==> src/rtl/pipe_backbone_pkg.sv <==
// =============================================================================
// pipe_backbone_pkg : stage metadata type and forwarding priority encoder
// Revision: 1.0
// =============================================================================
`default_nettype none

package pipe_backbone_pkg;

    localparam int MAX_STAGES    = 31;
    localparam int FWD_MAX_W     = $clog2(MAX_STAGES + 1);
    localparam int RD_ADDR_MAX_W = 16;

    typedef struct packed {
        logic                     valid;
        logic                     reg_we;
        logic [RD_ADDR_MAX_W-1:0] rd_addr;
    } stage_meta_t;

    // Returns index+1 of the lowest (youngest) set hit bit, 0 when none.
    function automatic logic [FWD_MAX_W-1:0] fwd_sel_f(input logic [MAX_STAGES-1:0] hit);
        fwd_sel_f = '0;
        for (int k = MAX_STAGES - 1; k >= 0; k--) begin
            if (hit[k]) fwd_sel_f = FWD_MAX_W'(k + 1);
        end
    endfunction

endpackage

`default_nettype wire

==> src/rtl/pipe_stage_reg.sv <==
// =============================================================================
// pipe_stage_reg : one pipeline stage register with load / clear / hold
// Revision: 1.0
// =============================================================================
`default_nettype none

module pipe_stage_reg
    import pipe_backbone_pkg::*;
#(
    parameter int DATA_W = 64
) (
    input  logic              i_clk,
    input  logic              i_arst,
    input  logic              i_load,
    input  logic              i_clear,
    input  logic [DATA_W-1:0] i_data,
    input  stage_meta_t       i_meta,
    output logic [DATA_W-1:0] o_data,
    output stage_meta_t       o_meta
);

    logic [DATA_W-1:0] r_data;
    stage_meta_t       r_meta;

    // Clear only drops the valid bit; the stale payload is harmless once invalid.
    always_ff @(posedge i_clk or posedge i_arst) begin
        if (i_arst) begin
            r_data <= '0;
            r_meta <= '0;
        end else if (i_load) begin
            r_data <= i_data;
            r_meta <= i_meta;
        end else if (i_clear) begin
            r_meta.valid <= 1'b0;
        end
    end

    assign o_data = r_data;
    assign o_meta = r_meta;

endmodule

`default_nettype wire

==> src/rtl/pipe_backbone.sv <==
// =============================================================================
// pipe_backbone : N-stage in-order pipeline with stall/flush and forwarding
// Optional: define PIPE_PERF_CNT_EN for stall-cycle and flush counters
// Revision: 1.0
// =============================================================================
`default_nettype none

module pipe_backbone
    import pipe_backbone_pkg::*;
#(
    parameter int STAGES     = 4,
    parameter int DATA_W     = 64,
    parameter int REG_ADDR_W = 5,
    parameter int FWD_W      = $clog2(STAGES + 1)
) (
    input  logic                         i_clk,
    input  logic                         i_arst,
    input  logic                         i_valid,
    output logic                         o_ready,
    input  logic [DATA_W-1:0]            i_data,
    input  logic [REG_ADDR_W-1:0]        i_rd_addr,
    input  logic                         i_reg_we,
    output logic                         o_valid,
    input  logic                         i_ready,
    output logic [DATA_W-1:0]            o_data,
    output logic [REG_ADDR_W-1:0]        o_rd_addr,
    output logic                         o_reg_we,
    input  logic [STAGES-1:0]            i_stall_mask,
    input  logic [STAGES-1:0]            i_flush_mask,
    input  logic [REG_ADDR_W-1:0]        i_rs1_addr,
    input  logic [REG_ADDR_W-1:0]        i_rs2_addr,
    output logic [FWD_W-1:0]             o_fwd_rs1,
    output logic [FWD_W-1:0]             o_fwd_rs2,
    output logic [STAGES-1:0]            o_stage_valid,
`ifdef PIPE_PERF_CNT_EN
    output logic [31:0]                  o_stall_cycles,
    output logic [31:0]                  o_flush_count,
`endif
    output logic [STAGES*REG_ADDR_W-1:0] o_stage_rd_addr
);

    logic [DATA_W-1:0]      w_data [STAGES];
    stage_meta_t            w_meta [STAGES];
    logic [STAGES-1:0]      w_valid;
    logic [STAGES-1:0]      w_eff_valid;
    logic [STAGES-1:0]      w_out_move;
    logic [STAGES-1:0]      w_accept;
    logic [STAGES-1:0]      w_src_ok;
    logic [STAGES-1:0]      w_load;
    logic [STAGES-1:0]      w_clear;
    logic [MAX_STAGES-1:0]  w_hit1;
    logic [MAX_STAGES-1:0]  w_hit2;
    logic                   w_next_accept;

    // A stage being flushed behaves as a bubble: its payload neither leaves nor blocks.
    assign w_eff_valid = w_valid & ~i_flush_mask;

    always_comb begin
        w_out_move    = '0;
        w_accept      = '0;
        w_next_accept = i_ready;
        for (int k = STAGES - 1; k >= 0; k--) begin
            w_out_move[k] = w_eff_valid[k] & ~i_stall_mask[k] & w_next_accept;
            w_accept[k]   = ~i_stall_mask[k] & (~w_eff_valid[k] | w_out_move[k]);
            w_next_accept = w_accept[k];
        end
    end

    genvar k;
    generate
        for (k = 0; k < STAGES; k++) begin : g_stage
            logic [DATA_W-1:0] w_src_data;
            stage_meta_t       w_src_meta;

            if (k == 0) begin : g_head
                assign w_src_ok[k] = i_valid;
                assign w_src_data  = i_data;
                assign w_src_meta  = '{valid:   1'b1,
                                       reg_we:  i_reg_we,
                                       rd_addr: RD_ADDR_MAX_W'(i_rd_addr)};
            end else begin : g_body
                assign w_src_ok[k] = w_eff_valid[k-1] & ~i_stall_mask[k-1];
                assign w_src_data  = w_data[k-1];
                assign w_src_meta  = w_meta[k-1];
            end

            assign w_load[k]  = w_accept[k] & w_src_ok[k] & ~i_flush_mask[k];
            assign w_clear[k] = i_flush_mask[k] | (w_out_move[k] & ~w_load[k]);

            pipe_stage_reg #(
                .DATA_W (DATA_W)
            ) u_stage (
                .i_clk   (i_clk),
                .i_arst  (i_arst),
                .i_load  (w_load[k]),
                .i_clear (w_clear[k]),
                .i_data  (w_src_data),
                .i_meta  (w_src_meta),
                .o_data  (w_data[k]),
                .o_meta  (w_meta[k])
            );

            assign w_valid[k] = w_meta[k].valid;
            assign o_stage_rd_addr[k*REG_ADDR_W +: REG_ADDR_W] = w_meta[k].rd_addr[REG_ADDR_W-1:0];
        end
    endgenerate

    always_comb begin
        w_hit1 = '0;
        w_hit2 = '0;
        for (int s = 0; s < STAGES; s++) begin
            w_hit1[s] = w_meta[s].valid & w_meta[s].reg_we & (i_rs1_addr != '0) &
                        (w_meta[s].rd_addr == RD_ADDR_MAX_W'(i_rs1_addr));
            w_hit2[s] = w_meta[s].valid & w_meta[s].reg_we & (i_rs2_addr != '0) &
                        (w_meta[s].rd_addr == RD_ADDR_MAX_W'(i_rs2_addr));
        end
    end

    assign o_fwd_rs1     = FWD_W'(fwd_sel_f(w_hit1));
    assign o_fwd_rs2     = FWD_W'(fwd_sel_f(w_hit2));
    assign o_ready       = w_accept[0];
    assign o_valid       = w_valid[STAGES-1];
    assign o_data        = w_data[STAGES-1];
    assign o_rd_addr     = o_stage_rd_addr[(STAGES-1)*REG_ADDR_W +: REG_ADDR_W];
    assign o_reg_we      = w_valid[STAGES-1] & w_meta[STAGES-1].reg_we;
    assign o_stage_valid = w_valid;

`ifdef PIPE_PERF_CNT_EN
    logic [31:0] r_stall_cycles;
    logic [31:0] r_flush_count;
    logic [32:0] w_flush_sum;

    assign w_flush_sum = {1'b0, r_flush_count} + 33'($countones(w_valid & i_flush_mask));

    always_ff @(posedge i_clk or posedge i_arst) begin
        if (i_arst) begin
            r_stall_cycles <= '0;
            r_flush_count  <= '0;
        end else begin
            if (i_valid && !w_accept[0] && (r_stall_cycles != '1))
                r_stall_cycles <= r_stall_cycles + 32'd1;
            r_flush_count <= w_flush_sum[32] ? '1 : w_flush_sum[31:0];
        end
    end

    assign o_stall_cycles = r_stall_cycles;
    assign o_flush_count  = r_flush_count;
`endif

endmodule

`default_nettype wire

==> config.mk <==
export PLATFORM = asap7
export DESIGN_NAME = pipe_backbone
export DESIGN_NICKNAME = d
export VERILOG_FILES = /design/src/rtl/pipe_backbone_pkg.sv /design/src/rtl/pipe_stage_reg.sv /design/src/rtl/pipe_backbone.sv
export SDC_FILE = /design/constraint.sdc
export NUM_CORES = 1
export LEC_CHECK = 0
export BUFFER_PORTS_ARGS = -buffer_cell BUFx2_ASAP7_75t_R
export CAP_MARGIN = 20
export CORE_MARGIN = 2.5
export CORE_UTILIZATION = 58
export CORNER = WC
export CTS_CLUSTER_SIZE = 30
export DETAILED_ROUTE_END_ITERATION = 12
export MAX_ROUTING_LAYER = M5
export PLACE_DENSITY_LB_ADDON = 0.08
export SYNTH_ARGS = -nofsm -noshare
export SYNTH_HDL_FRONTEND = slang
export SYNTH_HIERARCHICAL = 1
export SYNTH_MINIMUM_KEEP_SIZE = 0
export SYNTH_SLANG_ARGS = --single-unit
==> constraint.sdc <==
# times in ps, capacitances in fF
create_clock -name i_clk -period 1218 [get_ports i_clk]
set_clock_uncertainty 10 [all_clocks]
set_input_delay 304.5 -clock i_clk [delete_from_list [all_inputs] [get_ports i_clk]]
set_output_delay 304.5 -clock i_clk [all_outputs]
set_load 2 [all_outputs]
* Yosys cells after proc, flatten, opt, wreduce, memory -nomap -nowiden
Cells that the tools add are included.
** Word-level totals
- RAM bits :: 0
- Word-level logic and storage cells :: 113
- Memories kept :: 0
- Output and inout bits :: 102
- Bits in read-only memories :: 0
- Flip-flop bits (word level) :: 284
- Bits in latches :: 0
** Operators by class
- Divide/modulo/power cells :: 0
- Reductions and logical operators :: 6
- Add/sub/neg operators :: 0
- Shift-type cells :: 0
- Magnitude comparators :: 0
- $mul :: 0
- Equal/unequal tests :: 8
- Bitwise operators :: 67
- Muxes and demuxes :: 16
** Operators with widths (count)
- $and A1 B1 Y1 :: 41
- $eq A5 B5 Y1 :: 8
- $mux W3 :: 8
- $not A1 Y1 :: 16
- $reduce_bool A5 Y1 :: 2
- $mux W1 :: 8
- $or A1 B1 Y1 :: 8
- $reduce_bool A2 Y1 :: 4
- $and A4 B4 Y4 :: 1
- $not A4 Y4 :: 1

* Depth between registers and ports, before layout
Gate-level depths: netlist of the first run.
- Depth in word-level cells :: 22
- Mapped depth :: 11

* Hierarchy
The synthesis of the first run kept the hierarchy.
** Modules (own cells, without submodules)
- pipe_stage_reg :: area each 57.401 um2, times used 4, cells each 430
- pipe_backbone :: area each 15.338 um2, times used 1, cells each 147

* Least setup slack after synthesis of the first run
Ideal clock, no wire load.
- Kind :: in2out
- From :: input port i_rs2_addr[4]
- To :: output port o_fwd_rs2[2]
- Stages :: 6
- Data arrival time :: 548.6 ps
- Path slack :: 354.9 ps
- Path buffers :: 1
- Cell sequence :: OR5x1 AND3x1 AND4x1 NOR2x1 OA211x2 BUFx2
** Between the ends
- Cells in the longest elaborated chain, start to end :: 7
- Elaborated cells between the ends (all ways) :: 17
** RTL lines
- start: declaration :: line pipe_backbone.sv:31 : input logic [REG_ADDR_W-1:0] i_rs2_addr,
- $reduce_bool A5 Y1 :: line pipe_backbone.sv:114 : w_hit2[s] = w_meta[s].valid & w_meta[s].reg_we & (i_rs2_addr != '0) &
- $and A1 B1 Y1 (2 in a row) :: line pipe_backbone.sv:114
- $mux W3 (3 in a row) :: line pipe_backbone_pkg.sv:23 : if (hit[k]) fwd_sel_f = FWD_MAX_W'(k + 1);
- $mux W3 * :: line pipe_backbone_pkg.sv:23
- end: declaration :: line pipe_backbone.sv:33 : output logic [FWD_W-1:0] o_fwd_rs2,
Mark *: on every way between the ends. The rest lies on a longest branch, timed or not.

* Worst setup path after layout of the first run
- From :: input port i_rs2_addr[0]
- To :: output port o_fwd_rs2[2]
Same word-level chain as after synthesis.

==> results of run 1 <==
[metal layers]
layer	track usage [%]	up-vias	part of all wire [%]
M7	-	-	0
M6	-	0	0
M5	3.47	0	7.5
M4	2.82	233	10
M3	14.7	695	45
M2	17.9	7969	37
M1	-	5957	-
[power breakdown]
| part | leakage (nW) | switching [mW] | internal [mW] | total, mW |
|---|---|---|---|---|
| sequential | 715 | 0.00968 | 0.236 | 0.246 |
| combinational | 1690 | 0.0739 | 0.0609 | 0.136 |
| clock | 194 | 0.0851 | 0.127 | 0.212 |
[state kept, by name, indices dropped and copies added (netlist names)]
register	cells
g_stage.u_stage/o_data	256
g_stage.u_stage/o_meta	72
[cell families after synthesis]
logic type             count (synthesis)  share of synthesized area [%]
AO/OA/AOI/OAI                        342                           14.2
buffers and inverters                762                           18.2
other                                  6                          0.107
XOR/XNOR                              40                           2.62
flip-flops                           328                           50.8
AND/OR/NAND/NOR                      389                           14.1
[stage by stage]
stage               worst slack, ps  hold WS, ps  cell area, µm²  instances  utilization, %
floorplan                       355         92.1             260       2201               -
global placement                293         94.7             265       2480            64.0
detailed placement              291         95.0             265       2480            64.0
CTS                             290         95.3             276       2551            66.5
global route                    267         96.4             276       2551            66.5
finish                          287         94.4             276       2551            66.5
[critical path: stages]
cell and delay (ps):
BUFx2 35, OR5x1 55, AND3x1 44, AND4x1 54, NOR2x1 28, OA211x2 57
BUFx2 36
[Yosys cell counts (10+ instances only)]
master	instances	area (µm²)
NAND2x1	326	28.5
OR4x1	11	1.12
OA21x2	326	33.3
NOR2x1	11	0.962
BUFx12f	32	8.40
BUFx6f	32	4.67
INVx1	681	29.8
XOR2x2	10	1.60
BUFx2	12	0.875
AND3x1	11	0.962
DFFASRHQNx1	328	124
XNOR2x2	30	4.81
[worst max-delay path by stage]
stage,slack (ps),to,from
final,287,o_fwd_rs2[2],i_rs2_addr[0]
after global routing,267,o_fwd_rs1[1],g_stage[0].u_stage/o_meta[17]
after CTS,290,o_fwd_rs1[1],i_rs1_addr[2]
after detailed placement,291,o_fwd_rs1[1],i_rs1_addr[2]
after global placement,293,o_fwd_rs1[1],i_rs1_addr[2]
after floorplan,355,o_fwd_rs2[2],i_rs2_addr[4]
[final cells by class]
type,instances,area [µm²]
Clock buffer,70,10.6
Clock inverter,1,0.0729
Fill cell,2410,139
Inverter,682,30.0
Multi-Input combinational cell,771,75.9
Sequential cell,328,124
Tap cell,150,4.37
Tie cell,340,14.9
Timing Repair Buffer,209,15.6
==> results.yml, run 1 <==
sta:
  fmax_ghz: 1.07
  hold_viol_final: 0
  period_share_pct: 76.4
  setup_violations: 0
  grt_setup_unrepaired: "false"
  slew_viol_final: 0
  relSlewSlack_pct: 22.1
  finalCriticalPeriod_ps: 931
  worstMarginPinSlew_ps: 249
  fin_setup_tns_ps: 0
route:
  vias_per_cell: 5.82
  initialDrtViolationCount: 269
  first_pass_iters: 4
  drcViolationCount: 0
  drt_wl_total_um: 4230
  wire_per_inst_um: 1.66
  drtAntennaViolNets: 0
  route.layer.m2.wl_um: 1580
  routed-wl-m4_um: 423
  vias: 14900
  route.m3.wl_um: 1900
cts:
  cts_buffers: 41
  cts_root_buf: "BUFx4"
  post-cts-setup-buffers: 0
  clock_latency_ps: 145
  cts_tree: "done"
  cts_sinks: 328
  clock_path_buffers: 3
  cts_resized: 0
  hold_buffers: 0
  path_clk_slew_ps: 22
  htree_levels: 2
final_layout:
  layout-drive-gt1-share_pct: 27.7
  fin_nets: 2465
  antenna_cells: 0
  area_growth_pct: 12.6
  final_common_cell: "INVx1"
  mostFrequentLayoutCells: "677 x INVx1, 329 x TIEHIx1, 328 x DFFASRHQNx1, 326 x OA21x2, 326 x NAND2x1"
power_and_ir_drop:
  p_per_area_nw_per_um2: 2160
  p_leak_nw: 2590
  peakVddDrop_mv: 0.846
  p_total_uw: 595
grt:
  grt_max_degree: 81
  grt_pass1_vias: 13300
  gr-total-overflow: 0
  grt_pass1_wl_um: 6710
  track_usage_pct: 10.3
hold_path:
  hold_depth: 2
  min_from: "g_stage[3].u_stage/o_data[53]"
  hold_path_class: "flip-flop to flip-flop"
  min_to: "g_stage[3].u_stage/o_data[53]"
floorplan:
  initial_core_util_pct: 59.1
  die_area_um2: 653
  row_count: 75
  die-width_um: 25.6
  io_pins: 194
  die_h_um: 25.6
  coreArea_um2: 414
setup_path:
  start_kind: "input port"
  cp_max_fo: 5
  regToRegSetupSlack_ps: 513
  r2r.worst_path.cells: 8
  worst_r2r_endpoint: "g_stage[0].u_stage/o_data[53]"
  cp_data_required_time_ps: 904
  worstSetupPathType: "input port to primary output"
  arrival_ps: 616
  endpoint_kind: "primary output"
  crit-reg2reg-launch: "g_stage[2].u_stage/o_meta[17]"
status:
  outcome: "finished, final reports clean"
place:
  portBuffers: 193
  dp_hpwl_um: 3190
  gp_congestion: 0.593
logic_synthesis:
  ys.flop_type: "DFFASRHQNx1"
  synthCells: 1867
  async_reset_ff_share_pct: 100
  ys_warn_count: 36
  syn_area_um2: 245
  seq_area_frac_synth_pct: 50.8
  syn_area_per_cell_um2: 0.131
  ys_types: 29
  ys_seq_elements: 328
job:
  max_cap_violations: 0
Power figures use the tool's default switching activity.
==> run 2, diff against run 1 <==
CORE_UTILIZATION = 54   (was 58)
clock period = 770 ps   (was 1218 ps; I/O delays follow)
==> run 2 against run 1 <==
Net effect: the run now ends with negative setup slack unresolved; via count is 2.2% lower; critical path depth unchanged; wire length down 1.5%; first-iteration DRC count is 32% lower; critical endpoint is now o_fwd_rs1[1].
==> results.yml, run 2 (synthesized netlist as in run 1, its figures left out) <==
sta:
  finalCriticalPeriod_ps: 782
  fmax_ghz: 1.28
  relSlewSlack_pct: 15.8
  hold_viol_final: 0
  slew_viol_final: 0
  worstMarginPinSlew_ps: 269
  setup_violations: 5
  period_share_pct: 102
  fin_setup_tns_ps: -37.3
  fin_ws_ps: -11.9
  hold_ws_ps: 79.8
  grt_setup_unrepaired: "true"
route:
  first_pass_iters: 4
  initialDrtViolationCount: 184
  drtAntennaViolNets: 0
  vias_per_cell: 5.64
  vias: 14500
  drcViolationCount: 0
  drt_wl_total_um: 4160
  wire_per_inst_um: 1.62
cts:
  clock_path_buffers: 3
  cts_tree: "done"
  htree_levels: 2
  clock_latency_ps: 146
  cts_root_buf: "BUFx4"
  cts_buffers: 41
  hold_buffers: 0
  cts_sinks: 328
  path_clk_slew_ps: 22
final_layout:
  layout-drive-gt1-share_pct: 28.4
  mostFrequentLayoutCells: "672 x INVx1, 329 x TIEHIx1, 328 x DFFASRHQNx1, 326 x OA21x2, 326 x NAND2x1"
  utilization_pct: 62.0
  antenna_cells: 0
  design_area_um2: 277
  fin_nets: 2485
  final_cell_count_no_fill: 2574
  final_common_cell: "INVx1"
  largest_reg_flops: 256
  area_growth_pct: 13.1
setup_path:
  cp_max_fo: 3
  worstSetupPathType: "flip-flop to primary output"
  crit_path_max_incr_delay_ps: 86
  crit_path_cell_trace: "INVx2 -> OR3x1 -> OR5x1 -> OR4x1 -> OR4x2 -> OA21x2 -> BUFx6f"
  endpoint_kind: "primary output"
  cp_slowest_cell: "DFFASRHQNx1"
  arrival_ps: 579
  start_kind: "flip-flop"
  cp_data_required_time_ps: 568
power_and_ir_drop:
  p_per_area_nw_per_um2: 3330
  peakVddDrop_mv: 1.82
  p_leak_nw: 2640
  p_total_uw: 923
floorplan:
  die-width_um: 26.3
  die_h_um: 26.3
  die_area_um2: 692
  io_pins: 194
  initial_core_util_pct: 54.8
  coreArea_um2: 447
  row_count: 78
status:
  outcome: "finished with violations"
  violations: "negative setup slack"
grt:
  use_m4_pct: 2.59
  grt_pass1_wl_um: 6690
  grtUsagem2_pct: 16.1
  use_m3_pct: 14.0
  gr-total-overflow: 0
  busiest_layer: "M2"
  grt_pass1_vias: 13100
  track_usage_pct: 9.50
  grt_max_degree: 75
place:
  dp_hpwl_um: 3260
  placed_area_um2: 267
  post-place-ws_ps: 63.0
  portBuffers: 193
  gp_congestion: 0.599
  place_inst: 2500
job:
  max_cap_violations: 0
hold_path:
  hold_path_class: "input port to flip-flop"
[run 2: cell types whose count changed in the layout (fill, tap and decap cells not counted)]
cell    delta
BUFx10     +3
BUFx3      +3
BUFx5      -2
INVx3      +2
INVx1      -5
INVx2      +5
BUFx8      -9
BUFx2     +14
BUFx6f     +6
[run 2: power breakdown]
part	switching [mW]	internal, mW	leakage [nW]
logic	0.117	0.0977	1740
clock network	0.132	0.184	180
registers	0.0152	0.373	715
[run 2: what timing repair did]
action,in CTS,in global routing
hold endpoints to repair,0,0
resized for setup,10,0
setup endpoints to repair,4,6
pin swaps,4,2
setup buffers,4,2
[run 2: routing by layer]
layer	vias up	routed length, µm
M1	5994	-
M2	7701	1580
M3	631	1920
M4	195	372
M5	0	287
M6	0	0
M7	-	0
[run 2: worst paths after layout]
check                                                endpoint                     startpoint  depth (start not counted)  slack, ps
worst max-delay path                             o_fwd_rs1[1]  g_stage[0].u_stage/o_meta[13]                          7        -12
worst min-delay path             g_stage[0].u_stage/o_data[5]                      i_data[5]                          4         80
worst max register to register  g_stage[0].u_stage/o_data[40]  g_stage[2].u_stage/o_meta[17]                          8        138
worst min register to register  g_stage[3].u_stage/o_meta[14]  g_stage[3].u_stage/o_meta[14]                          2         94
max in group asynchronous       g_stage[3].u_stage/o_data[45]                         i_arst                          3        464
min in group asynchronous       g_stage[0].u_stage/o_data[37]                         i_arst                          2         95
[run 2: cell type report]
cell class / instances / area (µm²)
inverters: 682 / 30.1
tie cells: 340 / 14.9
multi-input cells: 771 / 75.9
fillers: 2569 / 170
flip-flops and latches: 328 / 124
repair buffers: 229 / 17.5
clock inverters: 3 / 0.219
well taps: 156 / 4.55
clock buffers: 65 / 9.70
[run 2: worst max-delay path, delay by kind of cell, from the launching register on]
kind	cells	cell delay, ps
AOI/OAI and AO/OA	1	34
buffers and inverters	2	42
DFF	1	86
and+or+nand+nor	4	272
